--- src/rtl/barcode_id_rcv_if.sv ---
// ----------------------------------------------------------------------------
// barcode_id_rcv_if
//   Bundles the barcode line and the station-ID handshake between the
//   barcode receiver and the command/control side.
//
//   Signals:
//     BC         : raw barcode line, idle high, asynchronous to clk
//     clr_ID_vld : consumer acknowledge, clears ID_vld
//     ID         : last accepted station ID, stable while ID_vld=1
//     ID_vld     : new valid ID available, held until cleared
//
//   Modports:
//     master : line / consumer side (drives BC and clr_ID_vld)
//     slave  : receiver side (barcode_id_rcv)
// ----------------------------------------------------------------------------
interface barcode_id_rcv_if;
  logic       BC;
  logic       clr_ID_vld;
  logic [7:0] ID;
  logic       ID_vld;

  modport master (output BC, output clr_ID_vld, input ID, input ID_vld);
  modport slave  (input BC, input clr_ID_vld, output ID, output ID_vld);
endinterface

--- src/rtl/barcode_id_rcv.sv ---
// ----------------------------------------------------------------------------
// barcode_id_rcv
//   Decodes the self-clocked station-ID barcode stripe into an 8-bit ID.
//   A frame is one start bit followed by 8 data bits, MSB first. The low
//   time of the start bit sets the period T; each data bit is sampled T+1
//   cycles after its falling edge (long low = 0, short low = 1). Frames
//   with ID[7:6] != 2'b00 are discarded.
//
//   Ports:
//     clk   : system clock
//     rst_n : asynchronous active-low reset
//     bus   : barcode_id_rcv_if.slave (BC, clr_ID_vld in; ID, ID_vld out)
//
//   Parameters:
//     PERIOD_W    : width of the period/timeout counter (all-ones = timeout)
//     SYNC_STAGES : metastability flops on BC (minimum 2)
//
//   Optional build macro:
//     BC_GLITCH_FILT_EN : 3-sample consistency filter on the synced line;
//                         rejects 1-2 cycle pulses, adds 2 cycles latency.
// ----------------------------------------------------------------------------
module barcode_id_rcv #(
  parameter int PERIOD_W    = 22,
  parameter int SYNC_STAGES = 2
) (
  input  logic                   clk,
  input  logic                   rst_n,
  barcode_id_rcv_if.slave        bus
);

  localparam logic [PERIOD_W-1:0] CNT_MAX = '1;

  typedef enum logic [2:0] {IDLE, START, WAIT_FALL, BIT_DLY, DONE} state_t;

  // Synchronizer, preset to the idle-high line level
  logic [SYNC_STAGES-1:0] sync;
  logic                   bc_s;

  always_ff @(posedge clk or negedge rst_n) begin
    if (!rst_n) sync <= '1;
    else        sync <= {sync[SYNC_STAGES-2:0], bus.BC};
  end

  assign bc_s = sync[SYNC_STAGES-1];

  // Line level seen by the decoder (bc_cur) and its value one cycle earlier
  logic bc_cur;
  logic bc_prev;

`ifdef BC_GLITCH_FILT_EN
  // The filtered level follows the synced line only once three consecutive
  // samples agree. Using the combinational result as the current level and
  // the registered one as history keeps the added latency to 2 cycles.
  logic [1:0] flt_hist;

  always_comb begin
    bc_cur = bc_prev;
    if (bc_s == flt_hist[0] && bc_s == flt_hist[1]) bc_cur = bc_s;
  end

  always_ff @(posedge clk or negedge rst_n) begin
    if (!rst_n) begin
      flt_hist <= 2'b11;
      bc_prev  <= 1'b1;
    end else begin
      flt_hist <= {flt_hist[0], bc_s};
      bc_prev  <= bc_cur;
    end
  end
`else
  assign bc_cur = bc_s;

  always_ff @(posedge clk or negedge rst_n) begin
    if (!rst_n) bc_prev <= 1'b1;
    else        bc_prev <= bc_cur;
  end
`endif

  logic fall, rise;
  assign fall =  bc_prev & ~bc_cur;
  assign rise = ~bc_prev &  bc_cur;

  // Decoder state
  state_t              state, state_n;
  logic [PERIOD_W-1:0] cnt, cnt_n, cnt_inc;
  logic [PERIOD_W-1:0] period, period_n;
  logic [7:0]          shift, shift_n;
  logic [2:0]          bit_cnt, bit_cnt_n;
  logic [7:0]          id_q;
  logic                id_vld_q;
  logic                load_id;

  // Counter saturates instead of wrapping so all-ones stays a timeout
  assign cnt_inc = (cnt == CNT_MAX) ? cnt : cnt + PERIOD_W'(1);

  always_comb begin
    state_n   = state;
    cnt_n     = cnt_inc;
    period_n  = period;
    shift_n   = shift;
    bit_cnt_n = bit_cnt;
    load_id   = 1'b0;

    case (state)
      IDLE: begin
        cnt_n = '0;
        if (fall) begin
          state_n   = START;
          bit_cnt_n = 3'd0;
        end
      end

      START: begin
        if (rise) begin
          cnt_n = '0;
          // A zero-length start low is a glitch, not a frame
          if (cnt == '0) begin
            state_n = IDLE;
          end else begin
            period_n = cnt;
            state_n  = WAIT_FALL;
          end
        end else if (cnt == CNT_MAX) begin
          cnt_n   = '0;
          state_n = IDLE;
        end
      end

      WAIT_FALL: begin
        if (fall) begin
          cnt_n   = '0;
          state_n = BIT_DLY;
        end else if (cnt == CNT_MAX) begin
          cnt_n   = '0;
          state_n = IDLE;
        end
      end

      BIT_DLY: begin
        if (cnt == period) begin
          shift_n   = {shift[6:0], bc_cur};
          bit_cnt_n = bit_cnt + 3'd1;
          cnt_n     = '0;
          state_n   = (bit_cnt == 3'd7) ? DONE : WAIT_FALL;
        end
      end

      DONE: begin
        cnt_n   = '0;
        state_n = IDLE;
        if (shift[7:6] == 2'b00) load_id = 1'b1;
      end

      default: begin
        cnt_n   = '0;
        state_n = IDLE;
      end
    endcase
  end

  always_ff @(posedge clk or negedge rst_n) begin
    if (!rst_n) begin
      state   <= IDLE;
      cnt     <= '0;
      period  <= '0;
      shift   <= '0;
      bit_cnt <= 3'd0;
    end else begin
      state   <= state_n;
      cnt     <= cnt_n;
      period  <= period_n;
      shift   <= shift_n;
      bit_cnt <= bit_cnt_n;
    end
  end

  // Output handshake: set wins over a simultaneous clear
  always_ff @(posedge clk or negedge rst_n) begin
    if (!rst_n) begin
      id_q     <= 8'h00;
      id_vld_q <= 1'b0;
    end else begin
      if (load_id) id_q <= shift;
      if (load_id)             id_vld_q <= 1'b1;
      else if (bus.clr_ID_vld) id_vld_q <= 1'b0;
    end
  end

  assign bus.ID     = id_q;
  assign bus.ID_vld = id_vld_q;

endmodule

--- src/flat_wrapper.sv ---
// flat-port wrapper written by rule: the top's interface ports become plain ports
module barcode_id_rcv_flat 
#(
  parameter int PERIOD_W    = 22,
  parameter int SYNC_STAGES = 2
)
  (clk, rst_n, bus_BC, bus_clr_ID_vld, bus_ID, bus_ID_vld);
  barcode_id_rcv_if bus_i ();
  input  logic clk;
  input  logic rst_n;
  input wire logic [$bits(bus_i.BC)-1:0] bus_BC;
  input wire logic [$bits(bus_i.clr_ID_vld)-1:0] bus_clr_ID_vld;
  output wire logic [$bits(bus_i.ID)-1:0] bus_ID;
  output wire logic [$bits(bus_i.ID_vld)-1:0] bus_ID_vld;
  assign bus_i.BC = bus_BC;
  assign bus_i.clr_ID_vld = bus_clr_ID_vld;
  assign bus_ID = bus_i.ID;
  assign bus_ID_vld = bus_i.ID_vld;
  barcode_id_rcv #(.PERIOD_W(PERIOD_W), .SYNC_STAGES(SYNC_STAGES)) u_core (.clk(clk), .rst_n(rst_n), .bus(bus_i));
endmodule
--- config.mk ---
export PLATFORM = asap7
export DESIGN_NAME = barcode_id_rcv_flat
export DESIGN_NICKNAME = d
export VERILOG_FILES = /design/src/rtl/barcode_id_rcv_if.sv /design/src/rtl/barcode_id_rcv.sv /design/src/flat_wrapper.sv
export SDC_FILE = /design/constraint.sdc
export NUM_CORES = 1
export LEC_CHECK = 0
export BUFFER_PORTS_ARGS = -buffer_cell BUFx4_ASAP7_75t_R
export CORE_MARGIN = 1
export CORE_UTILIZATION = 59
export CORNER = TC
export CTS_CLUSTER_SIZE = 14
export DETAILED_ROUTE_END_ITERATION = 8
export GPL_TIMING_DRIVEN = 0
export PLACE_DENSITY = 0.78
export SLEW_MARGIN = 40
export SYNTH_ARGS = -nofsm -noshare
export SYNTH_HDL_FRONTEND = slang
export SYNTH_SLANG_ARGS = --single-unit
--- constraint.sdc ---
# times in ps, capacitances in fF
create_clock -name clk -period 380 [get_ports clk]
set_input_delay 0 -clock clk [delete_from_list [all_inputs] [get_ports clk]]
set_output_delay 0 -clock clk [all_outputs]
set_load 0.5 [all_outputs]
--- asap7_excerpts/config.mk ---
# Excerpt of asap7/config.mk
# The design's config.mk overrides what is set with ?=.
export DONT_USE_CELLS          = *x1p*_ASAP7* *xp*_ASAP7*
export DONT_USE_CELLS          += SDF* ICG*
export PLACE_DENSITY ?= 0.60
export MIN_ROUTING_LAYER       ?= M2
export MIN_CLK_ROUTING_LAYER   ?= M4
export MAX_ROUTING_LAYER       ?= M7
--- asap7_excerpts/tech.lef ---
# Excerpt of asap7/lef/asap7_tech_1x_201209.lef
LAYER M2
  TYPE ROUTING ;
  DIRECTION HORIZONTAL ;
  WIDTH 0.018 ;
  PITCH 0.045 0.036 ;
END M2
LAYER M3
  TYPE ROUTING ;
  DIRECTION VERTICAL ;
  PITCH 0.036 ;
  WIDTH 0.018 ;
END M3
LAYER M4
  TYPE ROUTING ;
  DIRECTION HORIZONTAL ;
  PITCH 0.048 ;
  WIDTH 0.024 ;
END M4
LAYER M5
  TYPE ROUTING ;
  DIRECTION VERTICAL ;
  PITCH 0.048 ;
  WIDTH 0.024 ;
END M5
LAYER M6
  TYPE ROUTING ;
  DIRECTION HORIZONTAL ;
  PITCH 0.064 ;
  WIDTH 0.032 ;
END M6
LAYER M7
  TYPE ROUTING ;
  DIRECTION VERTICAL ;
  PITCH 0.064 ;
  WIDTH 0.032 ;
  TYPE ROUTING ;
  DIRECTION VERTICAL ;
END M7
# Excerpt of asap7/lef/asap7sc7p5t_28_R_1x_220121a.lef
SITE asap7sc7p5t
  CLASS CORE ;
  SIZE 0.054 BY 0.270 ;
END asap7sc7p5t
--- asap7_excerpts/setRC.tcl ---
# Excerpt of asap7/setRC.tcl
# kohm/um and fF/um, for estimates until the routed wires are extracted.
set_layer_rc -layer M2 -resistance 4.62311E-02 -capacitance 1.84542E-01
set_layer_rc -layer M3 -resistance 3.63251E-02 -capacitance 1.53955E-01
set_layer_rc -layer M4 -resistance 2.03083E-02 -capacitance 1.89434E-01
set_layer_rc -layer M5 -resistance 1.93005E-02 -capacitance 1.71593E-01
set_layer_rc -layer M6 -resistance 1.18619E-02 -capacitance 1.76146E-01
set_layer_rc -layer M7 -resistance 1.25311E-02 -capacitance 1.47030E-01
set_wire_rc -signal -resistance 3.23151E-02 -capacitance 1.73323E-01
set_wire_rc -clock -resistance 5.13971E-02 -capacitance 1.44549E-01
--- asap7_excerpts/cells.lib ---
/* Parts of the Liberty data used for synthesis and timing (excerpt, values as in the source). It
   holds, for a selection of cell families, the type with the most total area after synthesis (run
   1). It also covers part of the worst setup path after layout (run 1). Delay tables are given for
   some arcs of that path, cut to the rows and columns near its slews and loads. Where several
   tables fit an arc's edges, the slowest sets its delay; tables that set no delay on this path are
   left out. The other tables are samples, cut to their first index points. All files have the units
   and conditions of the first. Everything else is left out. */
/* asap7/lib/NLDM/asap7sc7p5t_AO_RVT_TT_nldm_211120.lib.gz */
library (asap7sc7p5t_AO_RVT_TT_nldm_211120) {
  delay_model : table_lookup;
  capacitive_load_unit (1,ff);
  leakage_power_unit : "1pW";
  time_unit : "1ps";
  voltage_unit : "1V";
  input_threshold_pct_fall : 50;
  input_threshold_pct_rise : 50;
  nom_temperature : 25;
  nom_voltage : 0.7;
  output_threshold_pct_fall : 50;
  output_threshold_pct_rise : 50;
  slew_lower_threshold_pct_fall : 10;
  slew_lower_threshold_pct_rise : 10;
  slew_upper_threshold_pct_fall : 90;
  slew_upper_threshold_pct_rise : 90;
  operating_conditions (PVT_0P7V_25C) {
    process : 1;
    temperature : 25;
    voltage : 0.7;
  }
  cell (AOI21x1_ASAP7_75t_R) {
    area : 0.11664;
    leakage_power () {
      value : 126.959;
    }
    pin (Y) {
      direction : output;
      function : "(!A1 * !B) + (!A2 * !B)";
      max_capacitance : 23.04;
    }
    pin (A1) {
      direction : input;
      capacitance : 1.11252;
    }
    pin (A2) {
      direction : input;
      capacitance : 0.963289;
    }
    pin (B) {
      direction : input;
      capacitance : 1.13437;
    }
  }
}
/* asap7/lib/NLDM/asap7sc7p5t_INVBUF_RVT_TT_nldm_220122.lib.gz */
library (asap7sc7p5t_INVBUF_RVT_TT_nldm_211120) {
  lu_table_template (delay_template_7x7_x1) {
    variable_1 : input_net_transition;
    variable_2 : total_output_net_capacitance;
  }
  cell (BUFx2_ASAP7_75t_R) {
    area : 0.0729;
    leakage_power () {
      value : 136.426;
    }
    pin (Y) {
      direction : output;
      function : "A";
      max_capacitance : 92.16;
    }
    pin (A) {
      direction : input;
      capacitance : 0.534279;
    }
  }
  cell (BUFx3_ASAP7_75t_R) {
    area : 0.08748;
    pin (Y) {
      direction : output;
      function : "A";
      max_capacitance : 92.16;
      timing () {
        related_pin : "A";
        timing_sense : positive_unate;
        timing_type : combinational;
        cell_fall (delay_template_7x7_x1) {
          index_1 ("5, 10, 20, 40, 80");
          index_2 ("5.76, 11.52");
          values ( \
            "22.6254, 29.2754", \
            "24.3236, 30.9962", \
            "27.9728, 34.4761", \
            "34.4179, 41.1153", \
            "43.3931, 50.3196" \
          );
        }
      }
    }
    pin (A) {
      direction : input;
      capacitance : 0.62959;
    }
  }
  cell (BUFx6f_ASAP7_75t_R) {
    area : 0.1458;
    pin (Y) {
      direction : output;
      function : "A";
      max_capacitance : 184.32;
      timing () {
        related_pin : "A";
        timing_sense : positive_unate;
        timing_type : combinational;
        cell_fall (delay_template_7x7_x1) {
          index_1 ("20, 40");
          index_2 ("2.88, 5.76, 11.52");
          values ( \
            "21.2604, 23.4789, 27.2467", \
            "27.2737, 29.6023, 33.501" \
          );
        }
      }
    }
    pin (A) {
      direction : input;
      capacitance : 1.20287;
    }
  }
}
/* asap7/lib/NLDM/asap7sc7p5t_OA_RVT_TT_nldm_211120.lib.gz */
library (asap7sc7p5t_OA_RVT_TT_nldm_211120) {
  lu_table_template (delay_template_7x7_x1) {
    variable_1 : input_net_transition;
    variable_2 : total_output_net_capacitance;
  }
  power_lut_template (power_template_7x7_x1) {
    variable_1 : input_transition_time;
    variable_2 : total_output_net_capacitance;
  }
  cell (OA21x2_ASAP7_75t_R) {
    area : 0.10206;
    leakage_power () {
      value : 177.822;
    }
    pin (Y) {
      direction : output;
      function : "(A1 * B) + (A2 * B)";
      max_capacitance : 92.16;
      timing () {
        related_pin : "B";
        timing_sense : positive_unate;
        timing_type : combinational;
        when : "(A1 * !A2)";
        cell_rise (delay_template_7x7_x1) {
          index_1 ("5, 10, 20");
          index_2 ("1.44, 2.88");
          values ( \
            "21.7928, 25.4705", \
            "22.9436, 26.6196", \
            "25.2324, 28.9025" \
          );
        }
      }
      internal_power () {
        related_pin : "B";
        when : "(!A1 * A2)";
        rise_power (power_template_7x7_x1) {
          index_1 ("5, 10");
          index_2 ("1.44, 2.88");
          values ( \
            "0.171632, 0.179926", \
            "0.167973, 0.176017" \
          );
        }
      }
    }
    pin (A1) {
      direction : input;
      capacitance : 0.554684;
    }
    pin (A2) {
      direction : input;
      capacitance : 0.584891;
    }
    pin (B) {
      direction : input;
      capacitance : 0.572654;
    }
  }
}
/* asap7/lib/NLDM/asap7sc7p5t_SEQ_RVT_TT_nldm_220123.lib */
library (asap7sc7p5t_SEQ_RVT_TT_nldm_220123) {
  lu_table_template (delay_template_7x7) {
    variable_1 : input_net_transition;
    variable_2 : total_output_net_capacitance;
  }
  power_lut_template (passive_power_template_7x1) {
    variable_1 : input_transition_time;
  }
  cell (DFFASRHQNx1_ASAP7_75t_R) {
    area : 0.37908;
    leakage_power () {
      value : 288.555;
    }
    pin (QN) {
      direction : output;
      function : "IQN";
      max_capacitance : 46.08;
      timing () {
        related_pin : "CLK";
        timing_sense : non_unate;
        timing_type : rising_edge;
        cell_fall (delay_template_7x7) {
          index_1 ("20, 40");
          index_2 ("0.72, 1.44, 2.88");
          values ( \
            "57.3852, 63.2169, 72.3062", \
            "63.0432, 68.8819, 77.9739" \
          );
        }
      }
    }
    pin (CLK) {
      direction : input;
      capacitance : 0.462899;
      internal_power () {
        when : "(!D * !RESETN * !SETN * !QN)";
        rise_power (passive_power_template_7x1) {
          index_1 ("5, 10, 20");
          values ( \
            "0.267014, 0.264108, 0.259228" \
          );
        }
      }
    }
    pin (D) {
      direction : input;
      capacitance : 0.561679;
    }
    pin (RESETN) {
      direction : input;
      capacitance : 0.73979;
    }
    pin (SETN) {
      direction : input;
      capacitance : 1.07945;
    }
    ff (IQN,IQNN) {
      clear : "!SETN";
      clocked_on : "CLK";
      next_state : "!D";
      preset : "!RESETN";
    }
  }
}
/* asap7/lib/NLDM/asap7sc7p5t_SIMPLE_RVT_TT_nldm_211120.lib.gz */
library (asap7sc7p5t_SIMPLE_RVT_TT_nldm_211120) {
  lu_table_template (delay_template_7x7_x1) {
    variable_1 : input_net_transition;
    variable_2 : total_output_net_capacitance;
  }
  cell (OR4x1_ASAP7_75t_R) {
    area : 0.10206;
    pin (Y) {
      direction : output;
      function : "(A) + (B) + (C) + (D)";
      max_capacitance : 46.08;
      timing () {
        related_pin : "C";
        timing_sense : positive_unate;
        timing_type : combinational;
        cell_fall (delay_template_7x7_x1) {
          index_1 ("10, 20");
          index_2 ("2.88, 5.76, 11.52");
          values ( \
            "47.6996, 58.7343, 78.4318", \
            "49.7185, 60.7637, 80.4681" \
          );
        }
      }
    }
    pin (A) {
      direction : input;
      capacitance : 0.596175;
    }
    pin (B) {
      direction : input;
      capacitance : 0.551855;
    }
    pin (C) {
      direction : input;
      capacitance : 0.547777;
    }
    pin (D) {
      direction : input;
      capacitance : 0.567232;
    }
  }
  cell (OR5x1_ASAP7_75t_R) {
    area : 0.11664;
    pin (Y) {
      direction : output;
      function : "(A) + (B) + (C) + (D) + (E)";
      max_capacitance : 46.08;
      timing () {
        related_pin : "D";
        timing_sense : positive_unate;
        timing_type : combinational;
        cell_fall (delay_template_7x7_x1) {
          index_1 ("20, 40");
          index_2 ("0.72, 1.44, 2.88");
          values ( \
            "47.8468, 52.3726, 59.6515", \
            "51.3961, 55.9351, 63.1926" \
          );
        }
      }
    }
    pin (A) {
      direction : input;
      capacitance : 0.516661;
    }
    pin (B) {
      direction : input;
      capacitance : 0.469667;
    }
    pin (C) {
      direction : input;
      capacitance : 0.468006;
    }
    pin (D) {
      direction : input;
      capacitance : 0.468636;
    }
    pin (E) {
      direction : input;
      capacitance : 0.505944;
    }
  }
  cell (XNOR2x2_ASAP7_75t_R) {
    area : 0.16038;
    leakage_power () {
      value : 236.537;
    }
    pin (Y) {
      direction : output;
      function : "(A * B) + (!A * !B)";
      max_capacitance : 92.16;
    }
    pin (A) {
      direction : input;
      capacitance : 0.972655;
    }
    pin (B) {
      direction : input;
      capacitance : 0.940348;
    }
  }
  cell (XOR2x2_ASAP7_75t_R) {
    area : 0.16038;
    pin (Y) {
      direction : output;
      function : "(A * !B) + (!A * B)";
      max_capacitance : 92.16;
      timing () {
        related_pin : "B";
        timing_sense : negative_unate;
        timing_type : combinational;
        when : "A";
        cell_rise (delay_template_7x7_x1) {
          index_1 ("20, 40, 80");
          index_2 ("1.44, 2.88");
          values ( \
            "37.7394, 41.5295", \
            "43.6157, 47.4716", \
            "52.0016, 55.7896" \
          );
        }
      }
    }
    pin (A) {
      direction : input;
      capacitance : 0.920837;
    }
    pin (B) {
      direction : input;
      capacitance : 0.972031;
    }
  }
}
# The excerpt's cells in the synthesized netlist (run 1)

Cells by type:

| cell type        | count | total area (um2) |
|---|---|---|
| DFFASRHQNx1      | 70    | 26.536 |
| OA21x2           | 39    | 3.980 |
| XNOR2x2          | 24    | 3.849 |
| AOI21x1          | 31    | 3.616 |
| XOR2x2           | 17    | 2.726 |
| BUFx2            | 35    | 2.552 |
| OR4x1            | 9     | 0.919 |
| OR5x1            | 5     | 0.583 |
| BUFx3            | 6     | 0.525 |
| other types (21) | 161   | 15.615 |
| all cells        | 397   | 60.901 |

# Worst setup path after layout (run 1), arc by arc

Extracted parasitics: loads include the wires, and delays are computed at the effective capacitance, not at the whole load.

Path kind: register -> register
Clock arrival at the launching flip-flop: 64.2 ps

Arcs:

| cell type   | arc     | edges      | input wire delay (ps) | slew at the input (ps) | output load (fF) | cell delay (ps) |
|---|---|---|---|---|---|---|
| DFFASRHQNx1 | CLK->QN | rise->fall | 0.0                   | 34.3                   | 0.71             | 61.3 |
| BUFx3       | A->Y    | fall->fall | 0.1                   | 20.6                   | 7.91             | 29.9 |
| OR5x1       | D->Y    | fall->fall | 1.5                   | 24.1                   | 0.92             | 49.8 |
| BUFx3       | A->Y    | fall->fall | 0.1                   | 17.5                   | 6.30             | 27.4 |
| OR4x1       | C->Y    | fall->fall | 0.5                   | 19.5                   | 3.48             | 51.7 |
| BUFx6f      | A->Y    | fall->fall | 0.3                   | 34.1                   | 8.76             | 29.4 |
| OR4x1       | B->Y    | fall->fall | 0.8                   | 16.4                   | 1.62             | 41.6 |
| XOR2x2      | B->Y    | fall->rise | 0.2                   | 20.7                   | 0.83             | 36.3 |
| OA21x2      | B->Y    | rise->rise | 0.1                   | 10.8                   | 0.74             | 21.3 |

Arrival time: 416.7 ps
Required time: 426.9 ps
Setup slack: 10.2 ps

==> impl_metrics.csv, run 1 <==
group,metric,value,unit
detailed_routing,wl_m4,78,µm
yosys,async_flop_share,100.0,%
timing,post-route-period-util,97.32,%
final_layout,layout-drive-gt1-share,41.26,%
yosys,synth_comb_area_leader,"compound AO/OA/AOI/OAI gates",
setup_path,crit_family,"simple AND/OR/NAND/NOR gates",
clock_tree,cts_tree,"built",
floorplanning,coreArea,100.9,µm²
detailed_routing,wl_m3,598,µm
floorplanning,start_util,60.37,%
timing,period_needed,369.8,ps
timing,hold_viol_final,0,
detailed_routing,ant_nets,0,
yosys,ys.flop_type,"DFFASRHQNx1",
timing,fin_hold_ws,10.12,ps
yosys,avgSynthCellArea,0.1534,µm²
setup_path,critPathSlowestCell,"DFFASRHQNx1",
yosys,yosys.area_share.adder,0,%
grt,gr-usage-all-layers,9.558,%
grt,grt_pass1_vias,3701,
detailed_routing,via_count,4088,
power_and_ir_drop,vdd_drop_max,0.004117,V
yosys,synth_top_area_share,43.57,%
detailed_routing,wl_m2,415,µm
yosys,syn_area,60.90,µm²
final_layout,nets,508,
grt,overflow,0,
detailed_routing,wl,1115,µm
min_path,holdCritPathClass,"input port to flip-flop",
clock_tree,cts.sinks,70,
setup_path,endpoint_kind,"flip-flop",
detailed_routing,drtIter0Drc,164,
floorplanning,pin_count,13,
clock_tree,numCtsBuffers,9,
timing,worst_slew_pin_slew,97.49,ps
floorplanning,num_rows,37,
run_status,status,"finished clean",
power_and_ir_drop,pwr-share-comb,48.7,%
power_and_ir_drop,p_leak,51.58,nW
timing,finalClockSkew,6.794,ps
placed_design,io_buffers,12,
power_and_ir_drop,powerDensity,11150,nW/µm²
final_layout,antenna-diode-count,0,
clock_tree,max-clock-path-buffers,2,
yosys,yosys.area_share.simple,16.09,%
setup_path,slowest_delay,61,ps
placed_design,place_hpwl,801.9,µm
floorplanning,die_x,12.16,µm
yosys,ys_types,30,
yosys,yosysWarnings,1,
setup_path,setup.worst_path.class,"flip-flop to flip-flop",
setup_path,worstPathMaxFanout,10,
floorplanning,die-area,147.8,µm²
yosys,synth-compound-area-share,22.70,%
detailed_routing,drtPass1Iterations,3,
clock_tree,insertion_delay,65,ps
grt,grt_pass1_wl,1820,µm
final_layout,synthToLayoutAreaGrowth,15.08,%
clock_tree,cts_root_buffer,"BUFx2",
power_and_ir_drop,p_int,0.4846,mW
clock_tree,htreeDepth,3,
power_and_ir_drop,swShare,37.98,%
timing,maxSlewViolCount,0,
yosys,ys_ff_latch,70,
detailed_routing,drc,0,
power_and_ir_drop,p_sw,0.2968,mW
setup_path,cp-start-kind,"flip-flop",
floorplanning,chipHeight,12.16,µm
grt,grt_max_degree,68,
power_and_ir_drop,clkPwrFrac,17.6,%
job,drv_cap,0,
yosys,synth.yosys.seq_area_share,43.57,%
yosys,synthTopCellsByArea,"DFFASRHQNx1 44%, OA21x2 6.5%, XNOR2x2 6.3%",
yosys,synth_most_common_cell,"DFFASRHQNx1",
yosys,synthXorXnorAreaFrac,10.80,%
detailed_routing,via_per_inst,7.012,
setup_path,crit_path_cell_trace,"BUFx3, OR5x1, BUFx3, OR4x1, BUFx6f, OR4x1, XOR2x2, OA21x2",
setup_path,cp.arrival,417,ps
clock_tree,clk_pin_slew,34,ps
timing,max_clock_freq,2704,MHz
setup_path,cp.required,427,ps
setup_path,critPathBufInv,3,
yosys,syn_inst,397,
timing,rsz0062_at_grt,"false",
timing,setup_violations,0,
yosys,synthTopCellsByCount,"70 x DFFASRHQNx1, 39 x OA21x2, 35 x BUFx2",
placed_design,place.gp.congestion,0.5494,
clock_tree,post-cts-setup-buffers,0,
timing,slew_headroom,69.53,%
timing,finalSetupTns,0,ps
detailed_routing,wl_per_cell,1.913,µm
power_and_ir_drop,total_power,0.7815,mW
yosys,synth_area_leader_cell,"DFFASRHQNx1",
power_and_ir_drop,seqPwrFrac,33.6,%
[power groups by stage]
stage          clock, mW  sequential (mW)  combinational, mW
2_1_floorplan          0            0.262              0.336
3_3_place_gp           0            0.267              0.372
3_5_place_dp           0            0.268              0.376
4_1_cts            0.138            0.263              0.380
5_1_grt            0.146            0.266              0.397
6_report           0.138            0.263              0.381
[timing repair]
action,CTS,global route
setup endpoints to repair,0,1
hold endpoints to repair,72,1
hold buffers,14,1
[kinds of logic after synthesis]
kind of cell    count (synthesis)
xor+xnor                       41
flops                          70
compound gates                116
other cells                     1
buf+inv                        65
simple gates                  104
[state kept, by name, indices dropped and copies added, names as in the netlist]
register	cells
u_core.state	3
u_core.sync	2
u_core.bus.ID_vld	1
u_core.bit_cnt	3
u_core.shift	8
u_core.period	22
u_core.bc_prev	1
u_core.bus.ID	8
u_core.cnt	22
[path summary, 6_finish.rpt]
| check | start | end | slack (ps) | depth (start not counted) |
|---|---|---|---|---|
| setup / recovery | u_core.cnt[0] | u_core.cnt[15] | 10 | 8 |
| hold / removal | bus_clr_ID_vld | u_core.bus.ID_vld | 10 | 6 |
| setup reg to reg | u_core.cnt[0] | u_core.cnt[15] | 10 | 8 |
| hold reg to reg | u_core.sync[0] | u_core.sync[1] | 47 | 1 |
| max in group asynchronous | rst_n | u_core.cnt[20] | 315 | 6 |
| min in group asynchronous | rst_n | u_core.bc_prev | 11 | 6 |
[worst min-delay path, cell delays in order]
cell and delay, ps:
BUFx2 13, BUFx2 16, BUFx4 21, BUFx2 18
OAI21x1 8, BUFx2 18
[stage by stage]
stage | setup slack, ps | utilization, % | area [µm²] | instances
final | 10.18 | 69.48 | 70.09 | 583
after global routing | 4.793 | 69.48 | 70.09 | 583
after CTS | 6.608 | 69.35 | 69.95 | 582
after detailed placement | 18.62 | 66.71 | 67.30 | 552
after global placement | 20.68 | 66.71 | 67.30 | 552
after floorplan | 37.18 | - | 63.92 | 466
[per-layer routing]
metal / vias up / track usage, % / share of wire, %
M1: 1522 / - / -
M2: 2338 / 21.56 / 37
M3: 202 / 20.46 / 54
M4: 26 / 2.016 / 7.0
M5: 0 / 2.585 / 2.0
M6: 0 / 0 / 0
M7: - / 0 / 0
[cells in the final DEF (no fill, tap or decap), drive strengths merged]
| cell type | Yosys | final |
|---|---|---|
| AND4 | 20 | 20 |
| AO21 | 7 | 7 |
| OA211 | 11 | 11 |
| OR5 | 5 | 5 |
| OA22 | 7 | 7 |
| XOR2 | 17 | 17 |
| NAND2 | 19 | 19 |
| OA31 | 3 | 3 |
| AND3 | 8 | 8 |
| OR2 | 10 | 10 |
| OR4 | 9 | 9 |
| OA222 | 1 | 1 |
| XNOR2 | 24 | 24 |
| DFFASRHQN | 70 | 70 |
| OAI21 | 10 | 10 |
| AND2 | 11 | 11 |
| OA21 | 39 | 39 |
| INV | 24 | 26 |
| AO221 | 1 | 1 |
| AOI21 | 31 | 31 |
| NOR3 | 1 | 1 |
| NOR2 | 6 | 6 |
| AO32 | 1 | 1 |
| AO211 | 3 | 3 |
| OR3 | 13 | 13 |
| AOI211 | 2 | 2 |
| BUF | 41 | 82 |
| AND5 | 2 | 2 |
| TIEHI | 1 | 70 |
[layout make-up]
type | instances | area, µm²
tie cells | 70 | 3.062
well taps | 74 | 2.158
multi-input cells | 261 | 30.20
clock inverters | 2 | 0.1458
flip-flops and latches | 70 | 26.54
repair buffers | 27 | 2.420
clock buffers | 14 | 1.385
fillers | 519 | 30.79
plain buffers | 41 | 3.135
inverters | 24 | 1.050
(Power assumes the default switching activity.)
==> run 2, diff against run 1 <==
CORE_UTILIZATION = 50   (was 59)
PLACE_DENSITY = 0.68   (was 0.78)
==> run 2 against run 1 <==
Effect of this change: clock power is 15% higher; sequential power hardly changed; critical path depth stayed put; largest cell class unchanged.
==> impl_metrics.csv, run 2 (same netlist as run 1, synthesis figures left out) <==
group,metric,value,unit
run_status,status,"finished clean",
detailed_routing,wl,1163,µm
placed_design,place.gp.congestion,0.5650,
timing,max_clock_freq,2700,MHz
final_layout,nFillCells,635,
clock_tree,cts.sinks,70,
setup_path,critPathSlowestCell,"DFFASRHQNx1",
timing,maxSlewViolCount,0,
timing,post-route-period-util,97.46,%
grt,overflow,0,
setup_path,crit_path_cell_trace,"BUFx3, OR5x1, BUFx3, OR4x1, BUFx3, OR4x1, XOR2x2, OA21x2",
placed_design,place_area,67.48,µm²
detailed_routing,drc,0,
floorplanning,num_rows,40,
setup_path,slowest_delay,58,ps
clock_tree,cts_tree,"built",
clock_tree,numCtsBuffers,9,
final_layout,layout-drive-gt1-share,41.14,%
final_layout,fin_util,59.48,%
final_layout,final_area,70.42,µm²
setup_path,worstRegToRegCells,8,
grt,grt_pass1_wl,1879,µm
clock_tree,max-clock-path-buffers,2,
setup_path,cp.arrival,416,ps
setup_path,cpMostUsedCell,"BUFx3",
floorplanning,coreArea,118.4,µm²
detailed_routing,wl_m4,71,µm
setup_path,critPathBufInv,3,
clock_tree,insertion_delay,64,ps
grt,gr-usage-all-layers,8.753,%
timing,hold_viol_final,0,
final_layout,nets,507,
grt,grt_max_degree,68,
detailed_routing,wl_per_cell,1.978,µm
setup_path,setup.worst_path.class,"flip-flop to flip-flop",
floorplanning,die_x,13.04,µm
setup_path,r2r-start,"u_core.cnt[0]",
min_path,whs_endpoint,"u_core.sync[0]",
clock_tree,htreeDepth,3,
timing,finalClockSkew,5.196,ps
power_and_ir_drop,total_power,0.8043,mW
grt,grt_pass1_vias,3761,
power_and_ir_drop,p_leak,51.83,nW
detailed_routing,via_count,4111,
detailed_routing,drtPass1Iterations,3,
setup_path,reg2reg_slack,10,ps
min_path,timing.hold.worst.start,"bus_BC",
detailed_routing,via_per_inst,6.991,
power_and_ir_drop,vdd_drop_max,0.005295,V
setup_path,cp.required,426,ps
min_path,holdCritPathClass,"input port to flip-flop",
final_layout,synthToLayoutAreaGrowth,15.63,%
setup_path,cp-start-kind,"flip-flop",
timing,worst_slew_pin_slew,101.7,ps
setup_path,worstPathMaxFanout,10,
clock_tree,clk_pin_slew,25,ps
clock_tree,holdBufCountCts,13,
setup_path,reg2reg_to,"u_core.cnt[15]",
power_and_ir_drop,powerDensity,11420,nW/µm²
timing,slew_headroom,68.21,%
detailed_routing,ant_nets,0,
placed_design,place_hpwl,817.7,µm
setup_path,endpoint_kind,"flip-flop",
setup_path,crit_family,"simple AND/OR/NAND/NOR gates",
clock_tree,post-cts-setup-buffers,0,
final_layout,top_regs,"u_core.cnt (22), u_core.period (22)",
timing,finalSetupTns,0,ps
final_layout,antenna-diode-count,0,
job,drv_cap,0,
min_path,hold_depth,5,
floorplanning,pin_count,13,
floorplanning,die-area,169.9,µm²
floorplanning,chipHeight,13.04,µm
timing,period_needed,370.3,ps
detailed_routing,wl_m2,453,µm
placed_design,io_buffers,12,
detailed_routing,wl_m3,614,µm
floorplanning,start_util,51.44,%
detailed_routing,drtIter0Drc,67,
timing,setup_violations,0,
timing,rsz0062_at_grt,"false",
final_layout,most-common-layout-cells,"70 x DFFASRHQNx1, 70 x TIEHIx1, 48 x BUFx2",
clock_tree,cts_root_buffer,"BUFx4",
## run 2: cell count changes in the layout (fill, tap and decap cells not counted)
cell    previous run  this run
BUFx3              5         6
BUFx2             60        48
INVx3              2         3
INVx5              0         1
BUFx4             12        21
BUFx6f             1         0
## run 2: worst register-to-register path: stages, from the launching register on
cell and delay (ps):
DFFASRHQNx1 58, BUFx3 30, OR5x1 52, BUFx3 27, OR4x1 51, BUFx3 35, OR4x1 45, XOR2x2 36
OA21x2 21
## run 2: where the power goes
part | total, mW | internal, mW | switching, mW
Sequential | 0.264 | 0.221 | 0.0429
Clock | 0.159 | 0.0780 | 0.0806
Combinational | 0.382 | 0.203 | 0.179
Total | 0.804 | 0.502 | 0.303
## run 2: how the worst max path moves through the flow
stage / startpoint / to / slack [ps] / cells after the start
after floorplan: u_core.cnt[0] / u_core.cnt[15] / 37 / 8
after global placement: u_core.cnt[0] / u_core.cnt[15] / 20 / 8
after detailed placement: u_core.cnt[0] / u_core.cnt[15] / 21 / 8
after CTS: u_core.cnt[0] / u_core.cnt[15] / 14 / 8
after global routing: u_core.cnt[0] / u_core.cnt[15] / 5 / 8
final: u_core.cnt[0] / u_core.cnt[15] / 10 / 8
## run 2: per-stage QoR
stage | instances | hold WS, ps | setup WS (ps)
after global routing | 588 | 5.549 | 4.858
after detailed placement | 558 | 12.57 | 20.77
after floorplan | 466 | -26.67 | 37.18
after CTS | 587 | 1.247 | 14.25
final | 588 | 9.156 | 9.659
after global placement | 558 | 12.51 | 19.60
## run 2: final cells by class
type | instances | area [µm²] | share of cell area [%]
Timing Repair Buffer | 26 | 2.347 | 3.333
Tap cell | 80 | 2.333 | 3.313
Sequential cell | 70 | 26.54 | 37.68
Clock buffer | 12 | 1.502 | 2.133
Clock inverter | 4 | 0.3208 | 0.4555
Buffer | 41 | 3.076 | 4.369
Inverter | 24 | 1.050 | 1.491
Tie cell | 70 | 3.062 | 4.348
Multi-Input combinational cell | 261 | 30.20 | 42.88
## run 2: metal layers
metal  share of wire, %  global-route usage (%)  vias up
M4                  6.1                   2.119       20
M5                  2.1                   2.213        0
M7                    0                       0        -
M2                   39                   19.91     2420
M3                   53                   18.49      151
M1                    -                       -     1520
M6                    0                       0        0
==> run 3, diff against run 2 <==
CTS_BUF_LIST = BUFx4_ASAP7_75t_R BUFx8_ASAP7_75t_R   (was default)
==> run 3 against run 2 <==
Effect of this change: cell area fell by 0.41%; flip-flop and latch count unchanged; setup slack gained 1.0 ps; first-iteration DRC count decreased by 18%; combinational power about the same; critical path depth unchanged; highest routed layer unchanged; clock power decreased by 13%; die area is the same; global-route usage unchanged; sequential share of layout area grew 0.16 points; critical path type unchanged.
==> impl_metrics.csv, run 3 (same netlist as run 1, synthesis figures left out) <==
group,metric,value,unit
power_and_ir_drop,p_sw,0.3029,mW
clock_tree,clk_pin_slew,25,ps
grt,use_m3,18.49,%
placed_design,place_ws,20.77,ps
setup_path,r2r-start,"u_core.cnt[0]",
placed_design,io_buffers,12,
setup_path,setup.worst_path.class,"flip-flop to flip-flop",
timing,finalSetupTns,0,ps
power_and_ir_drop,p_leak,51.32,nW
clock_tree,htreeDepth,3,
floorplanning,pin_count,13,
grt,m2_usage,19.91,%
floorplanning,die-area,169.9,µm²
setup_path,cp.arrival,416,ps
power_and_ir_drop,seqPwrFrac,33.6,%
clock_tree,cts_root_buffer,"BUFx4",
floorplanning,num_rows,40,
placed_design,dp.cells,558,
detailed_routing,drc,0,
power_and_ir_drop,swShare,38.64,%
power_and_ir_drop,clkPwrFrac,17.6,%
job,drv_cap,0,
setup_path,crit_path_cell_trace,"BUFx3, OR5x1, BUFx3, OR4x1, BUFx3, OR4x1, XOR2x2, OA21x2",
grt,busiest_layer,"M2",
timing,maxSlewViolCount,0,
clock_tree,max-clock-path-buffers,2,
final_layout,synthToLayoutAreaGrowth,15.15,%
grt,gr-usage-all-layers,8.753,%
floorplanning,die_x,13.04,µm
setup_path,endpoint_kind,"flip-flop",
floorplanning,chipHeight,13.04,µm
setup_path,crit_start,"u_core.cnt[0]",
floorplanning,coreArea,118.4,µm²
timing,slew_headroom,69.23,%
timing,setup_slack,10.67,ps
timing,finalClockSkew,5.052,ps
timing,max_clock_freq,2708,MHz
power_and_ir_drop,vdd_drop_max,0.005285,V
detailed_routing,wl_per_cell,1.978,µm
placed_design,place.gp.congestion,0.5650,
min_path,hold_depth,5,
grt,grt_max_degree,68,
timing,period_needed,369.3,ps
detailed_routing,ant_nets,0,
setup_path,critPathSlowestCell,"DFFASRHQNx1",
setup_path,cp-start-kind,"flip-flop",
run_status,status,"finished clean",
grt,use_m4,2.119,%
timing,post-route-period-util,97.19,%
grt,grt_pass1_wl,1878,µm
min_path,timing.hold.worst.start,"bus_BC",
floorplanning,start_util,51.44,%
detailed_routing,via_count,4091,
setup_path,worstPathMaxFanout,10,
setup_path,slowest_delay,58,ps
power_and_ir_drop,p_int,0.4811,mW
clock_tree,cts_tree,"built",
setup_path,cpMostUsedCell,"BUFx3",
detailed_routing,drtPass1Iterations,3,
clock_tree,cts.sinks,70,
final_layout,top_regs,"u_core.cnt (22), u_core.period (22)",
setup_path,worstRegToRegCells,8,
clock_tree,numCtsBuffers,9,
detailed_routing,via_per_inst,6.957,
final_layout,antenna-diode-count,0,
clock_tree,insertion_delay,64,ps
clock_tree,post-cts-setup-buffers,0,
detailed_routing,drtIter0Drc,55,
final_layout,layout-drive-gt1-share,41.14,%
power_and_ir_drop,powerDensity,11180,nW/µm²
grt,overflow,0,
detailed_routing,wl,1163,µm
final_layout,most-common-layout-cells,"70 x DFFASRHQNx1, 70 x TIEHIx1, 48 x BUFx2",
clock_tree,holdBufCountCts,13,
min_path,holdCritPathClass,"input port to flip-flop",
grt,grt_pass1_vias,3762,
timing,hold_viol_final,0,
power_and_ir_drop,pwr-share-comb,48.7,%
timing,setup_violations,0,
final_layout,final_cells,588,
setup_path,cp.required,426,ps
timing,worst_slew_pin_slew,98.46,ps
timing,rsz0062_at_grt,"false",
final_layout,nets,507,
placed_design,place_hpwl,817.7,µm
run 3: layer usage:
layer	up-vias	routed length (µm)
M1	1520	-
M4	25	69
M5	0	25
M6	0	0
M3	148	614
M7	-	0
M2	2398	454
run 3: path summary, 6_finish.rpt:
kind	end	slack [ps]
max in group asynchronous	u_core.shift[5]	315
worst min-delay path	u_core.sync[0]	9
min in group asynchronous	u_core.sync[0]	15
worst min register to register	u_core.sync[1]	47
worst max-delay path	u_core.cnt[15]	11
worst max register to register	u_core.cnt[15]	11
run 3: critical path, delay by kind of cell (launching register included):
family | cells | cell delay, ps
simple gates | 3 | 142
buf+inv | 3 | 91
flops | 1 | 58
xor+xnor | 1 | 36
compound gates | 1 | 21
run 3: per-stage QoR:
step / hold WS (ps) / area (µm²) / util (%) / total power, mW
after global routing: 5.581 / 70.13 / 59.24 / 0.8124
after global placement: 12.51 / 67.48 / 57.00 / 0.6409
after CTS: 1.155 / 70.06 / 59.17 / 0.7847
after floorplan: -26.67 / 63.92 / - / 0.5977
after detailed placement: 12.57 / 67.48 / 57.00 / 0.6458
final: 8.960 / 70.13 / 59.24 / 0.7840
run 3: final cells by class:
class	instances	area [µm²]
Fill cell	637	48.26
Multi-Input combinational cell	261	30.20
Sequential cell	70	26.54
Buffer	41	3.076
Tie cell	70	3.062
Timing Repair Buffer	26	2.347
Tap cell	80	2.333
Clock buffer	10	1.094
Inverter	24	1.050
Clock inverter	6	0.4374
run 3: power by group through the flow:
| stage | sequential (mW) | clock, mW | combinational, mW |
|---|---|---|---|
| 2_1_floorplan | 0.262 | 0 | 0.336 |
| 3_3_place_gp | 0.267 | 0 | 0.373 |
| 3_5_place_dp | 0.269 | 0 | 0.377 |
| 4_1_cts | 0.263 | 0.140 | 0.381 |
| 5_1_grt | 0.267 | 0.147 | 0.399 |
| 6_report | 0.264 | 0.138 | 0.382 |
